**src/rtl/alu_seq_pkg.sv**
```systemverilog
// Shared types and op-class tables for the 65C02 ALU sequencer and instruction decode.
package alu_seq_pkg;

    typedef enum logic [3:0] {
        OP_AND = 4'h0,
        OP_ORA = 4'h1,
        OP_EOR = 4'h2,
        OP_ADC = 4'h3,
        OP_SBC = 4'h4,
        OP_ASL = 4'h5,
        OP_LSR = 4'h6,
        OP_ROL = 4'h7,
        OP_ROR = 4'h8,
        OP_BIT = 4'h9,
        OP_CMP = 4'hA,
        OP_TSB = 4'hB,
        OP_TRB = 4'hC,
        OP_D2B = 4'hD,
        OP_B2D = 4'hE
    } alu_op_e;

    typedef enum logic [2:0] {
        IDLE,
        LOAD,
        D2B,
        EXEC,
        WAIT_PSR,
        ACK,
        B2D,
        ABORT
    } seq_state_e;

    // One bit per op code; bit n set means op n belongs to the class.
    localparam logic [15:0] ACC_OPS     = 16'h001F;
    localparam logic [15:0] RMW_OPS     = 16'h19E0;
    localparam logic [15:0] FLAG_OPS    = 16'h0600;
    localparam logic [15:0] ARITH_OPS   = 16'h0018;
    localparam logic [15:0] ILLEGAL_OPS = 16'hE000;

endpackage

```
**src/rtl/alu_sequencer_if.sv**
```systemverilog
// Request/ALU-control bundle between instruction decode, the sequencer and the ALU.
interface alu_sequencer_if;
    logic       start;
    logic [3:0] op;
    logic       d_decimal;
    logic       psr_update_request;
    logic       busy;
    logic       done;
    logic       err;
    logic       instruction_decode_in;
    logic       acc_to_alu_xfer;
    logic       compute_step;
    logic [3:0] operation_select;
    logic       ack_update_request;
    logic       acc_we;
    logic       mem_we;

    modport master (
        output start, op, d_decimal, psr_update_request,
        input  busy, done, err, instruction_decode_in, acc_to_alu_xfer,
               compute_step, operation_select, ack_update_request, acc_we, mem_we
    );

    modport slave (
        input  start, op, d_decimal, psr_update_request,
        output busy, done, err, instruction_decode_in, acc_to_alu_xfer,
               compute_step, operation_select, ack_update_request, acc_we, mem_we
    );
endinterface

```
**src/rtl/alu_sequencer_op_class.sv**
```systemverilog
// Combinational op-code classifier, shared by the sequencer and instruction decode.
module alu_op_class
    import alu_seq_pkg::*;
(
    input  logic [3:0] op,
    output logic       is_acc,
    output logic       is_rmw,
    output logic       is_flag,
    output logic       is_illegal,
    output logic       is_arith
);

    logic [15:0] op_onehot;

    genvar gi;
    generate
        for (gi = 0; gi < 16; gi++) begin : g_decode
            assign op_onehot[gi] = (op == 4'(gi));
        end
    endgenerate

    assign is_acc     = |(op_onehot & ACC_OPS);
    assign is_rmw     = |(op_onehot & RMW_OPS);
    assign is_flag    = |(op_onehot & FLAG_OPS);
    assign is_illegal = |(op_onehot & ILLEGAL_OPS);
    assign is_arith   = |(op_onehot & ARITH_OPS);

endmodule

```
**src/rtl/alu_sequencer.sv**
```systemverilog
// Cycle-level ALU controller: load, optional BCD passes, compute, PSR handshake with
// bounded wait, and writeback strobes. Outputs decode only registered state.
module alu_sequencer
    import alu_seq_pkg::*;
#(
    parameter int unsigned PSR_TIMEOUT = 15
) (
    input  logic            fclk,
    input  logic            resb,
    alu_sequencer_if.slave  bus
);

    localparam int unsigned    CNT_W    = (PSR_TIMEOUT < 1) ? 1 : $clog2(PSR_TIMEOUT + 1);
    localparam logic [CNT_W-1:0] CNT_LAST = CNT_W'(PSR_TIMEOUT);

    seq_state_e       state_reg, state_next;
    logic [CNT_W-1:0] cnt_reg, cnt_next;
    alu_op_e          op_reg, op_next;
    logic             dec_reg, dec_next;
    logic             acc_reg, acc_next;
    logic             rmw_reg, rmw_next;
    logic             bad_op_reg, bad_op_next;

    logic cls_acc, cls_rmw, cls_flag, cls_illegal, cls_arith;

    alu_op_class u_op_class (
        .op         (bus.op),
        .is_acc     (cls_acc),
        .is_rmw     (cls_rmw),
        .is_flag    (cls_flag),
        .is_illegal (cls_illegal),
        .is_arith   (cls_arith)
    );

    always_ff @(posedge fclk or negedge resb) begin
        if (!resb) begin
            state_reg  <= IDLE;
            cnt_reg    <= '0;
            op_reg     <= OP_AND;
            dec_reg    <= 1'b0;
            acc_reg    <= 1'b0;
            rmw_reg    <= 1'b0;
            bad_op_reg <= 1'b0;
        end else begin
            state_reg  <= state_next;
            cnt_reg    <= cnt_next;
            op_reg     <= op_next;
            dec_reg    <= dec_next;
            acc_reg    <= acc_next;
            rmw_reg    <= rmw_next;
            bad_op_reg <= bad_op_next;
        end
    end

    always_comb begin
        state_next  = state_reg;
        cnt_next    = cnt_reg;
        op_next     = op_reg;
        dec_next    = dec_reg;
        acc_next    = acc_reg;
        rmw_next    = rmw_reg;
        bad_op_next = 1'b0;
        case (state_reg)
            IDLE: begin
                if (bus.start) begin
                    // Anything the classifier does not place in a class is rejected.
                    if (cls_illegal || !(cls_acc || cls_rmw || cls_flag)) begin
                        bad_op_next = 1'b1;
                    end else begin
                        op_next    = alu_op_e'(bus.op);
                        dec_next   = bus.d_decimal & cls_arith;
                        acc_next   = cls_acc;
                        rmw_next   = cls_rmw;
                        state_next = LOAD;
                    end
                end
            end
            LOAD:     state_next = dec_reg ? D2B : EXEC;
            D2B:      state_next = EXEC;
            EXEC: begin
                cnt_next   = '0;
                state_next = WAIT_PSR;
            end
            WAIT_PSR: begin
                if (bus.psr_update_request) begin
                    state_next = ACK;
                end else if (cnt_reg == CNT_LAST) begin
                    state_next = ABORT;
                end else begin
                    cnt_next = cnt_reg + CNT_W'(1);
                end
            end
            ACK:      state_next = dec_reg ? B2D : IDLE;
            B2D:      state_next = IDLE;
            ABORT:    state_next = IDLE;
            default:  state_next = IDLE;
        endcase
    end

    always_comb begin
        bus.busy                  = (state_reg != IDLE);
        bus.done                  = 1'b0;
        bus.err                   = bad_op_reg;
        bus.instruction_decode_in = 1'b0;
        bus.acc_to_alu_xfer       = 1'b0;
        bus.compute_step          = 1'b0;
        bus.operation_select      = op_reg;
        bus.ack_update_request    = 1'b0;
        bus.acc_we                = 1'b0;
        bus.mem_we                = 1'b0;
        case (state_reg)
            LOAD: begin
                bus.instruction_decode_in = 1'b1;
                bus.acc_to_alu_xfer       = 1'b1;
            end
            D2B: begin
                bus.compute_step     = 1'b1;
                bus.operation_select = OP_D2B;
            end
            EXEC: bus.compute_step = 1'b1;
            ACK: begin
                bus.ack_update_request = 1'b1;
                // Decimal ops defer completion and writeback to the B2D pass.
                if (!dec_reg) begin
                    bus.done   = 1'b1;
                    bus.acc_we = acc_reg;
                    bus.mem_we = rmw_reg;
                end
            end
            B2D: begin
                bus.compute_step     = 1'b1;
                bus.operation_select = OP_B2D;
                bus.acc_we           = 1'b1;
                bus.done             = 1'b1;
            end
            ABORT: begin
                bus.err  = 1'b1;
                bus.done = 1'b1;
            end
            default: ;
        endcase
    end

endmodule

```
**src/flat_wrapper.sv**
```systemverilog
// flat-port wrapper written by rule: the top's interface ports become plain ports
module alu_sequencer_flat import alu_seq_pkg::*;
#(
    parameter int unsigned PSR_TIMEOUT = 15
)
  (fclk, resb, bus_start, bus_op, bus_d_decimal, bus_psr_update_request, bus_busy, bus_done, bus_err, bus_instruction_decode_in, bus_acc_to_alu_xfer, bus_compute_step, bus_operation_select, bus_ack_update_request, bus_acc_we, bus_mem_we);
  alu_sequencer_if bus_i ();
  input  logic fclk;
  input  logic resb;
  input wire logic [$bits(bus_i.start)-1:0] bus_start;
  input wire logic [$bits(bus_i.op)-1:0] bus_op;
  input wire logic [$bits(bus_i.d_decimal)-1:0] bus_d_decimal;
  input wire logic [$bits(bus_i.psr_update_request)-1:0] bus_psr_update_request;
  output wire logic [$bits(bus_i.busy)-1:0] bus_busy;
  output wire logic [$bits(bus_i.done)-1:0] bus_done;
  output wire logic [$bits(bus_i.err)-1:0] bus_err;
  output wire logic [$bits(bus_i.instruction_decode_in)-1:0] bus_instruction_decode_in;
  output wire logic [$bits(bus_i.acc_to_alu_xfer)-1:0] bus_acc_to_alu_xfer;
  output wire logic [$bits(bus_i.compute_step)-1:0] bus_compute_step;
  output wire logic [$bits(bus_i.operation_select)-1:0] bus_operation_select;
  output wire logic [$bits(bus_i.ack_update_request)-1:0] bus_ack_update_request;
  output wire logic [$bits(bus_i.acc_we)-1:0] bus_acc_we;
  output wire logic [$bits(bus_i.mem_we)-1:0] bus_mem_we;
  assign bus_i.start = bus_start;
  assign bus_i.op = bus_op;
  assign bus_i.d_decimal = bus_d_decimal;
  assign bus_i.psr_update_request = bus_psr_update_request;
  assign bus_busy = bus_i.busy;
  assign bus_done = bus_i.done;
  assign bus_err = bus_i.err;
  assign bus_instruction_decode_in = bus_i.instruction_decode_in;
  assign bus_acc_to_alu_xfer = bus_i.acc_to_alu_xfer;
  assign bus_compute_step = bus_i.compute_step;
  assign bus_operation_select = bus_i.operation_select;
  assign bus_ack_update_request = bus_i.ack_update_request;
  assign bus_acc_we = bus_i.acc_we;
  assign bus_mem_we = bus_i.mem_we;
  alu_sequencer #(.PSR_TIMEOUT(PSR_TIMEOUT)) u_core (.fclk(fclk), .resb(resb), .bus(bus_i));
endmodule
```
**config.mk**
```make
export PLATFORM = ihp-sg13g2
export DESIGN_NAME = alu_sequencer_flat
export DESIGN_NICKNAME = d
export VERILOG_FILES = /design/src/rtl/alu_seq_pkg.sv /design/src/rtl/alu_sequencer_if.sv /design/src/rtl/alu_sequencer_op_class.sv /design/src/rtl/alu_sequencer.sv /design/src/flat_wrapper.sv
export SDC_FILE = /design/constraint.sdc
export NUM_CORES = 1
export LEC_CHECK = 0
export ABC_AREA = 0
export BUFFER_PORTS_ARGS = -buffer_cell sg13g2_buf_2
export CORE_MARGIN = 20
export CORE_UTILIZATION = 30
export DETAILED_ROUTE_END_ITERATION = 12
export SETUP_SLACK_MARGIN = 0.02
export SKIP_CTS_REPAIR_TIMING = 1
export SYNTH_ARGS = -nofsm -noshare
export SYNTH_HDL_FRONTEND = slang
export SYNTH_HIERARCHICAL = 1
export SYNTH_SLANG_ARGS = --single-unit
```
**constraint.sdc**
```tcl
create_clock -name fclk -period 3 [get_ports fclk]
set_input_delay 0.15 -clock fclk [delete_from_list [all_inputs] [get_ports fclk]]
set_output_delay 0.15 -clock fclk [all_outputs]
set_load 0.05 [all_outputs]
```
==> impl_metrics.yaml, run 1 <==
critical_path:
  arrival_ns: 1.21
  end_kind: "flip-flop"
  slowest_delay_ns: 0.27
  rr_endpoint: "u_core/op_reg[2]$_DFFE_PN0P_"
  crit_required_ns: 3.07
  path_max_fanout: 7
  regToRegStartpoint: "u_core/state_reg[1]$_DFFE_PN0P_"
  path_buf_inv: 0
  crit_path_start_kind: "flip-flop"
  crit_slowest_cell: "nor3_2"
  worst_r2r_path_depth: 4
  path_cells: "nor2_2 -> nand3_1 -> nor3_2 -> mux2_1"
  rrSetupSlack_ns: 1.86
  path_class: "flip-flop to flip-flop"
  critical_path.top_delay_family: "simple AND/OR/NAND/NOR gates"
  cp_num_cells: 4
yosys:
  synth.top_cell.area_share: 0.4510
  yosys-top-cells-area: "dfrbpq_1, mux2_1, nand2_1"
  ys_seq_area_frac: 0.4510
  synth-xor-area-share: 0.01782
  synth_largest_area_cell: "dfrbpq_1"
  avgSynthCellArea_um2: 15.97
  synth_cell_types: 27
  synth_compound_area_frac: 0.1124
  yosys_warnings: 5
  synthCells: 102
  yosys.area_share.simple: 0.2628
  synth_area_um2: 1629
  synthMuxAreaShare: 0.08909
  synth_comb_area_leader: "simple AND/OR/NAND/NOR gates"
  ys_ff_latch: 15
  synth_fp_nets: 111
power:
  clock_power_share: 0.124
  power.net_switching_mw: 0.3421
  irDropWorstVdd_uv: 2869
  p_int_mw: 0.5518
  pwr-share-seq: 0.443
  leakage_nw: 197.8
  power_mw: 0.8941
  power-per-cell-area_nw_per_um2: 478.9
  swShare: 0.3827
  comb_power_share: 0.433
min_path:
  hold_depth: 3
  hold_path_startpoint: "bus_start"
  min-delay-path-class: "primary input to flip-flop"
  min_delay_worst_endpoint: "u_core/bad_op_reg$_DFF_PN0_"
clocking:
  clock_sinks: 15
  clk_latency_ns: 0.19
  htree_levels: 2
  clockRootBuffer: "buf_4"
  numCtsBuffers: 5
  cts_tree: "done"
  cts_max_path_buffers: 2
  clk_pin_slew_ns: 0.04
floorplanning:
  die-area_um2: 12930
  die_w_um: 113.7
  dieHeight_um: 113.7
  start_util: 0.3261
  core_area_um2: 4997
  taps: 0
  ios: 22
  num_rows: 18
timing:
  layout_setup_ws_ns: 1.864
  tns_ns: 0
  slew_headroom: 0.8803
  fin_worst_skew_ns: 0.004117
  fin_crit_sh: 0.3788
  fmax_mhz: 879.9
  setup_viol_count_final: 0
  hold_viol: 0
  tightest_slew_ns: 0.3001
  rsz0062_at_grt: "false"
  drv_slew: 0
  drv_fanout: 0
  period_minus_slack_ns: 1.136
placed_design:
  gp_congestion: 0.4963
  post-place-ws_ns: 1.793
  placed_cell_area_um2: 1789
  detailed_place_hpwl_mm: 2.454
  port_buffers: 21
global_routing:
  grt_pass1_wl_mm: 4.708
  grt_pass1_vias: 757
  grt_max_degree: 9
  antenna_found_initial: 0
  track_usage: 0.03569
  grt-ovfl-total: 0
cells_and_area:
  drive_above_1_share: 0.2385
  fin_util: 0.3736
  diodes: 0
  area_growth_pct: 14.59
  fin_area_um2: 1867
  fin_nets: 140
detailed_routing:
  vias: 773
  drc_errors: 0
  wl_per_cell_um: 23.83
  drt-total-wl_mm: 3.098
  viasPerCell: 5.946
  drtAntennaViolNets: 0
  dr.pass1.iters: 4
  detail_route.iter0.violations: 80
outcome:
  status: "completed"
flow_run:
  drv_cap: 0
synth_stat cells:
library cell  instances
a22oi_1               2
nand2b_1              3
o21ai_1               7
inv_1                 7
and2_1                3
mux2_1                8
dfrbpq_1             15
buf_1                 2
nor2_2                1
a221oi_1              1
nand3b_1              1
xnor2_1               1
buf_16                1
nor3_1                6
nand4_1               3
a21oi_1               6
nor2_1               10
nor2b_1               1
or2_1                 1
nand3_1               3
xor2_1                1
and4_1                2
nor3_2                1
inv_4                 1
a21oi_2               2
nand2_1              12
and3_1                1
worst max path at each step:
stage	start	to	slack [ns]
global route	u_core/state_reg[1]$_DFFE_PN0P_	u_core/op_reg[0]$_DFFE_PN0P_	1.78
CTS	u_core/state_reg[2]$_DFFE_PN0P_	bus_operation_select[1]	1.87
global placement	bus_op[1]	u_core/acc_reg$_DFFE_PN0P_	1.86
finish	u_core/state_reg[1]$_DFFE_PN0P_	u_core/op_reg[2]$_DFFE_PN0P_	1.86
floorplan	u_core/state_reg[0]$_DFFE_PN0P_	bus_instruction_decode_in	1.66
detailed placement	bus_op[1]	u_core/op_reg[2]$_DFFE_PN0P_	1.79
cell type report:
cell class / count / area [um^2]
fill: 344 / 3130
clock inverter: 1 / 5.443
inverter: 8 / 48.99
multi-input combinational: 76 / 785.6
timing repair buffer: 25 / 219.5
sequential: 15 / 734.8
clock buffer: 5 / 72.58
power groups by stage:
stage                     sequential, mW  combinational, mW  clock (mW)
after floorplan                    0.387              0.318           0
after global placement             0.401              0.387           0
after detailed placement           0.399              0.390           0
after CTS                          0.397              0.391       0.112
after global routing               0.403              0.416       0.120
final                              0.396              0.387       0.111
metal layers:
metal	up-vias	track usage	wire length [um]
Metal1	420	-	-
Metal3	19	0.05245	1333
Metal2	334	0.09583	1702
Metal4	0	0	63
Metal5	-	0	0
metrics by stage:
step | hold WS, ns | std cells
floorplan | 0.2470 | 102
global placement | 0.2894 | 124
detailed placement | 0.2997 | 124
CTS | 0.1585 | 130
global route | 0.1611 | 130
finish | 0.1580 | 130
placed cells by master, fill, tap and decap left out, drive strengths merged:
cell and n:
xnor2 1, nand3 3, nand3b 1, inv 9, and3 1, o21ai 7, and4 2, a21oi 8
xor2 1, or2 1, mux2 8, and2 3, dfrbpq 15, nor3 7, a221oi 1, a22oi 2
nor2b 1, buf 30, nand4 3, nand2 12, nand2b 3, nor2 11
tightest hold or removal path: cells and delay by family:
family        cells  cell delay [ns]
simple gates      2             0.10
buf+inv           1             0.06
kinds of logic after synthesis:
| group | count (synthesis) |
|---|---|
| DFF | 15 |
| xor gates and xnor gates | 2 |
| muxes | 8 |
| buffers and inverters | 11 |
| and+or+nand+nor | 48 |
| AOI/OAI and AO/OA | 18 |
(Power assumes the default switching activity.)
==> run 2, diff against run 1 <==
==> constraint.sdc (replaced) <==
create_clock -name fclk -period 1 [get_ports fclk]
set_input_delay 0.05 -clock fclk [delete_from_list [all_inputs] [get_ports fclk]]
set_output_delay 0.05 -clock fclk [all_outputs]
set_load 0.05 [all_outputs]
==> run 2 against run 1 <==
Clock power grew to 3.2 times the previous value; sequential power rose to 3.0 times the previous value; wire length rose by 6.5%; sequential cell count stayed put; setup slack worse by 1.8 ns; critical path type is now flip-flop to primary output; largest cell class unchanged; largest power group is now combinational cells.
==> impl_metrics.yaml, run 2 (synthesis gave the netlist of run 1 again) <==
outcome:
  status: "completed"
timing:
  hold_viol: 0
  fin_worst_skew_ns: 0.004396
  slew_headroom: 0.9253
  setup_viol_count_final: 0
  drv_fanout: 0
  tns_ns: 0
  tightest_slew_ns: 0.1873
  period_minus_slack_ns: 0.9217
  fmax_mhz: 1085
  layout_setup_ws_ns: 0.07827
  rsz0062_at_grt: "false"
  fin_crit_sh: 0.9217
  drv_slew: 0
  hold_ws_ns: 0.09202
global_routing:
  antenna_found_initial: 0
  track_usage: 0.03732
  grt_pass1_vias: 826
  grt_max_degree: 9
  grt-ovfl-total: 0
  grt_pass1_wl_mm: 4.996
cells_and_area:
  fin_area_um2: 2083
  diodes: 0
  layout_common_cells: "buf_2, buf_1, dfrbpq_1, nor2_1, nand2_1"
  area_growth_pct: 27.84
  mostFrequentLayoutCell: "buf_2"
  fin_cells: 145
  fin_nets: 153
  final.fill_count: 327
  fin_util: 0.4168
  drive_above_1_share: 0.3172
  multiInputGateArea_um2: 809.2
  regArea_um2: 740.3
critical_path:
  rrSetupSlack_ns: 0.08
  startpoint: "u_core/state_reg[1]$_DFFE_PN0P_"
  rr_endpoint: "u_core/dec_reg$_DFFE_PN0P_"
  worst_r2r_path_depth: 5
  path_class: "flip-flop to primary output"
  end_kind: "primary output"
  crit_required_ns: 0.95
  crit_path_start_kind: "flip-flop"
  regToRegStartpoint: "u_core/state_reg[0]$_DFFE_PN0P_"
  path_max_fanout: 7
  arrival_ns: 0.87
detailed_routing:
  drt-total-wl_mm: 3.300
  dr_wl_metal3_mm: 1.436
  viasPerCell: 5.710
  route.metal4.wl_um: 16
  drtAntennaViolNets: 0
  wl_per_cell_um: 22.76
  dr.pass1.iters: 3
  vias: 828
  drc_errors: 0
  detail_route.iter0.violations: 42
  wl_metal2_mm: 1.847
floorplanning:
  die_w_um: 113.7
  dieHeight_um: 113.7
  taps: 0
  ios: 22
  core_area_um2: 4997
  die-area_um2: 12930
  num_rows: 18
  start_util: 0.3261
placed_design:
  placed_cell_area_um2: 1883
  gp_congestion: 0.4988
  port_buffers: 21
  dp_cells: 133
  detailed_place_hpwl_mm: 2.629
  post-place-ws_ns: -0.04685
power:
  clock_power_share: 0.122
  power.net_switching_mw: 1.078
  pwr-share-seq: 0.406
  p_int_mw: 1.834
  power-per-cell-area_nw_per_um2: 1398
  swShare: 0.3702
  comb_power_share: 0.472
  leakage_nw: 191.9
  irDropWorstVdd_uv: 11290
  power_mw: 2.912
clocking:
  clk_latency_ns: 0.19
  htree_levels: 2
  cts_max_path_buffers: 2
  clockRootBuffer: "buf_4"
  clk_pin_slew_ns: 0.03
  numCtsBuffers: 5
  clock_sinks: 15
  cts_tree: "done"
min_path:
  min-delay-path-class: "primary input to async pin"
flow_run:
  drv_cap: 0
[run 2: cell types whose count changed in the layout (fill, tap and decap cells not counted), sizes merged]
cell,delta
buf,+15
[run 2: final cells by class]
| cell class | count | share of cell area |
|---|---|---|
| clock buffers | 7 | 0.04181 |
| multi-input cells | 76 | 0.3885 |
| inverters | 8 | 0.02439 |
| repair buffers | 38 | 0.1873 |
| flip-flops and latches | 15 | 0.3554 |
| clock inverters | 1 | 0.002613 |
[run 2: worst max path at each step]
stage,cells after the start,endpoint,slack (ns)
after floorplan,5,u_core/acc_reg$_DFFE_PN0P_,-0.05
after global placement,8,u_core/rmw_reg$_DFFE_PN0P_,0.02
after detailed placement,9,u_core/state_reg[1]$_DFFE_PN0P_,-0.05
after CTS,5,bus_err,-0.09
after global routing,4,bus_done,0.02
final,5,bus_err,0.08
[run 2: critical path, stage by stage, from the launching register on]
cell and delay (ns):
dfrbpq_2 0.20, buf_8 0.08, buf_2 0.10, inv_1 0.05
o21ai_1 0.11, buf_4 0.15
[run 2: power by group through the flow]
stage | Sequential, mW | Clock, mW | Combinational [mW]
global placement | 1.18 | 0 | 1.24
floorplan | 1.17 | 0 | 0.967
detailed placement | 1.18 | 0 | 1.26
global route | 1.20 | 0.398 | 1.49
finish | 1.18 | 0.354 | 1.38
CTS | 1.17 | 0.365 | 1.26
[run 2: per-layer routing]
layer   vias up  GRT usage  part of all wire
Metal1      450          -                 -
Metal5        -          0                 0
Metal2      366    0.09205              0.56
Metal4        0          0            0.0048
Metal3       12    0.06100              0.44
==> run 3, diff against run 2 <==
--- a/config.mk
+++ b/config.mk
@@ -5,11 +5,12 @@
 export SDC_FILE = /design/constraint.sdc
 export NUM_CORES = 1
 export LEC_CHECK = 0
-export ABC_AREA = 0
+export ABC_AREA = 1
 export BUFFER_PORTS_ARGS = -buffer_cell sg13g2_buf_2
 export CORE_MARGIN = 20
 export CORE_UTILIZATION = 30
 export DETAILED_ROUTE_END_ITERATION = 12
+export GPL_TIMING_DRIVEN = 0
 export SETUP_SLACK_MARGIN = 0.02
 export SKIP_CTS_REPAIR_TIMING = 1
 export SYNTH_ARGS = -nofsm -noshare
==> run 3 against run 2 <==
Critical path type is now flip-flop to flip-flop; setup slack worse by 0.027 ns; largest cell class unchanged; power down 2.1%; sequential cell count did not move; final area is 4.8% higher; wire length increased by 3.2%; largest power group unchanged.
==> impl_metrics.yaml, run 3 <==
critical_path:
  end_kind: "flip-flop"
  crit_path_start_kind: "flip-flop"
  slowest_delay_ns: 0.22
  path_cells: "buf_1 -> nor3_2 -> inv_2 -> buf_1 -> nor3_1 -> nand3_1 -> nand2_1"
  path_class: "flip-flop to flip-flop"
  arrival_ns: 1.01
  crit_slowest_cell: "dfrbpq_2"
  crit_required_ns: 1.06
  path_buf_inv: 3
  critical_path.top_delay_family: "simple AND/OR/NAND/NOR gates"
  crit_path_frequent_cell: "buf_1"
  path_max_fanout: 6
floorplanning:
  die-area_um2: 13070
  start_util: 0.3294
  core_area_um2: 5030
  taps: 0
  dieHeight_um: 114.3
  num_rows: 18
  ios: 22
  die_w_um: 114.3
detailed_routing:
  drt-total-wl_mm: 3.406
  vias: 931
  drc_errors: 0
  drtAntennaViolNets: 0
  wl_per_cell_um: 19.24
  dr.pass1.iters: 4
  detail_route.iter0.violations: 47
  viasPerCell: 5.260
timing:
  fmax_mhz: 1055
  fin_worst_skew_ns: 0.003270
  hold_viol: 0
  period_minus_slack_ns: 0.9483
  drv_slew: 0
  slew_headroom: 0.9068
  tightest_slew_ns: 0.2336
  drv_fanout: 0
  fin_crit_sh: 0.9483
  tns_ns: 0
  setup_viol_count_final: 0
  rsz0062_at_grt: "true"
cells_and_area:
  drive_above_1_share: 0.3107
  layout_common_cells: "nand2_1, buf_1, inv_1, buf_2"
  fin_area_um2: 2183
  mostFrequentLayoutCell: "nand2_1"
  area_growth_pct: 31.76
  fin_nets: 185
  diodes: 0
placed_design:
  detailed_place_hpwl_mm: 2.623
  gp_congestion: 0.5066
  port_buffers: 21
  placed_cell_area_um2: 1885
power:
  leakage_nw: 187.1
  pwr-share-seq: 0.416
  p_int_mw: 1.770
  clock_power_share: 0.125
  irDropWorstVdd_uv: 8960
  comb_power_share: 0.460
  power-per-cell-area_nw_per_um2: 1306
  power_mw: 2.850
  power.net_switching_mw: 1.080
  swShare: 0.3790
clocking:
  cts_max_path_buffers: 2
  cts_tree: "done"
  numCtsBuffers: 5
  clock_sinks: 15
  clk_latency_ns: 0.18
  clk_pin_slew_ns: 0.04
  clockRootBuffer: "buf_4"
  htree_levels: 2
global_routing:
  antenna_found_initial: 0
  grt-ovfl-total: 0
  grt_pass1_wl_mm: 5.263
  grt_pass1_vias: 915
  track_usage: 0.03766
  grt_max_degree: 9
yosys:
  synth_largest_area_cell: "dfrbpq_1"
  synth.top_cell.area_share: 0.4436
  synth_cell_types: 21
  synth_ff_type: "dfrbpq_1"
  synth.most_common_cell: "nand2_1"
  ys_ff_latch: 15
  yosys-top-cells-area: "dfrbpq_1, nand2_1, inv_1"
  synth_fp_nets: 135
  synth_commonest_cells: "nand2_1, inv_1, dfrbpq_1"
  ys_seq_area_frac: 0.4436
  synthCells: 126
  avgSynthCellArea_um2: 13.15
  synth_area_um2: 1657
  yosys_warnings: 5
flow_run:
  drv_cap: 0
min_path:
  min-delay-path-class: "primary input to flip-flop"
outcome:
  status: "completed"
==> run 3: cell type report <==
cell class / count / area [um^2]
Buffer: 2 / 21.77
Clock buffer: 7 / 87.09
Clock inverter: 1 / 5.443
Fill cell: 324 / 2847
Inverter: 22 / 137.9
Multi-Input combinational cell: 87 / 789.3
Sequential cell: 15 / 740.3
Timing Repair Buffer: 43 / 401.0
==> run 3: through the flow <==
stage / utilization / worst slack (ns) / cells / hold WS, ns
finish: 0.4340 / 0.05170 / 177 / 0.04306
global route: 0.4340 / -0.01299 / 177 / 0.04371
CTS: 0.3932 / -0.1295 / 158 / 0.03860
detailed placement: 0.3748 / -0.1660 / 150 / 0.2326
global placement: 0.3705 / -0.005340 / 147 / 0.2324
floorplan: - / -0.1757 / 126 / 0.1470
==> run 3: worst paths after layout <==
check,end,startpoint,cells after the start,slack [ns]
min in group asynchronous,u_core/op_reg[3]$_DFFE_PN0P_,resb,2,0.29
hold reg to reg,u_core/rmw_reg$_DFFE_PN0P_,u_core/rmw_reg$_DFFE_PN0P_,2,0.29
setup reg to reg,u_core/cnt_reg[1]$_DFFE_PN0P_,u_core/state_reg[1]$_DFFE_PN0P_,7,0.05
hold / removal,u_core/dec_reg$_DFFE_PN0P_,bus_d_decimal,3,0.04
setup / recovery,u_core/cnt_reg[1]$_DFFE_PN0P_,u_core/state_reg[1]$_DFFE_PN0P_,7,0.05
max in group asynchronous,u_core/acc_reg$_DFFE_PN0P_,resb,3,0.44
==> run 3: cells by family after synthesis <==
family / synth area share
simple gates: 0.3877
buf+inv: 0.09091
flops: 0.4436
compound gates: 0.07774
==> run 3: routing by layer <==
layer   GRT usage  vias up  wire (um)
Metal4  0.0003755        0        123
Metal2    0.08750      391       1756
Metal5          0        -          0
Metal3    0.06530       31       1526
Metal1          -      509          -
==> run 3: worst reg2reg max path: stages, from the launching register on <==
cell and delay, ns:
dfrbpq_2 0.22, buf_1 0.09, nor3_2 0.15, inv_2 0.07
buf_1 0.08, nor3_1 0.08, nand3_1 0.10, nand2_1 0.05
==> run 3: power by group through the flow <==
| stage | logic (mW) | registers [mW] | clock network [mW] |
|---|---|---|---|
| floorplan | 0.814 | 1.17 | 0 |
| global placement | 1.10 | 1.19 | 0 |
| global route | 1.43 | 1.20 | 0.395 |
| finish | 1.31 | 1.19 | 0.355 |
| detailed placement | 1.12 | 1.20 | 0 |
| CTS | 1.12 | 1.19 | 0.365 |
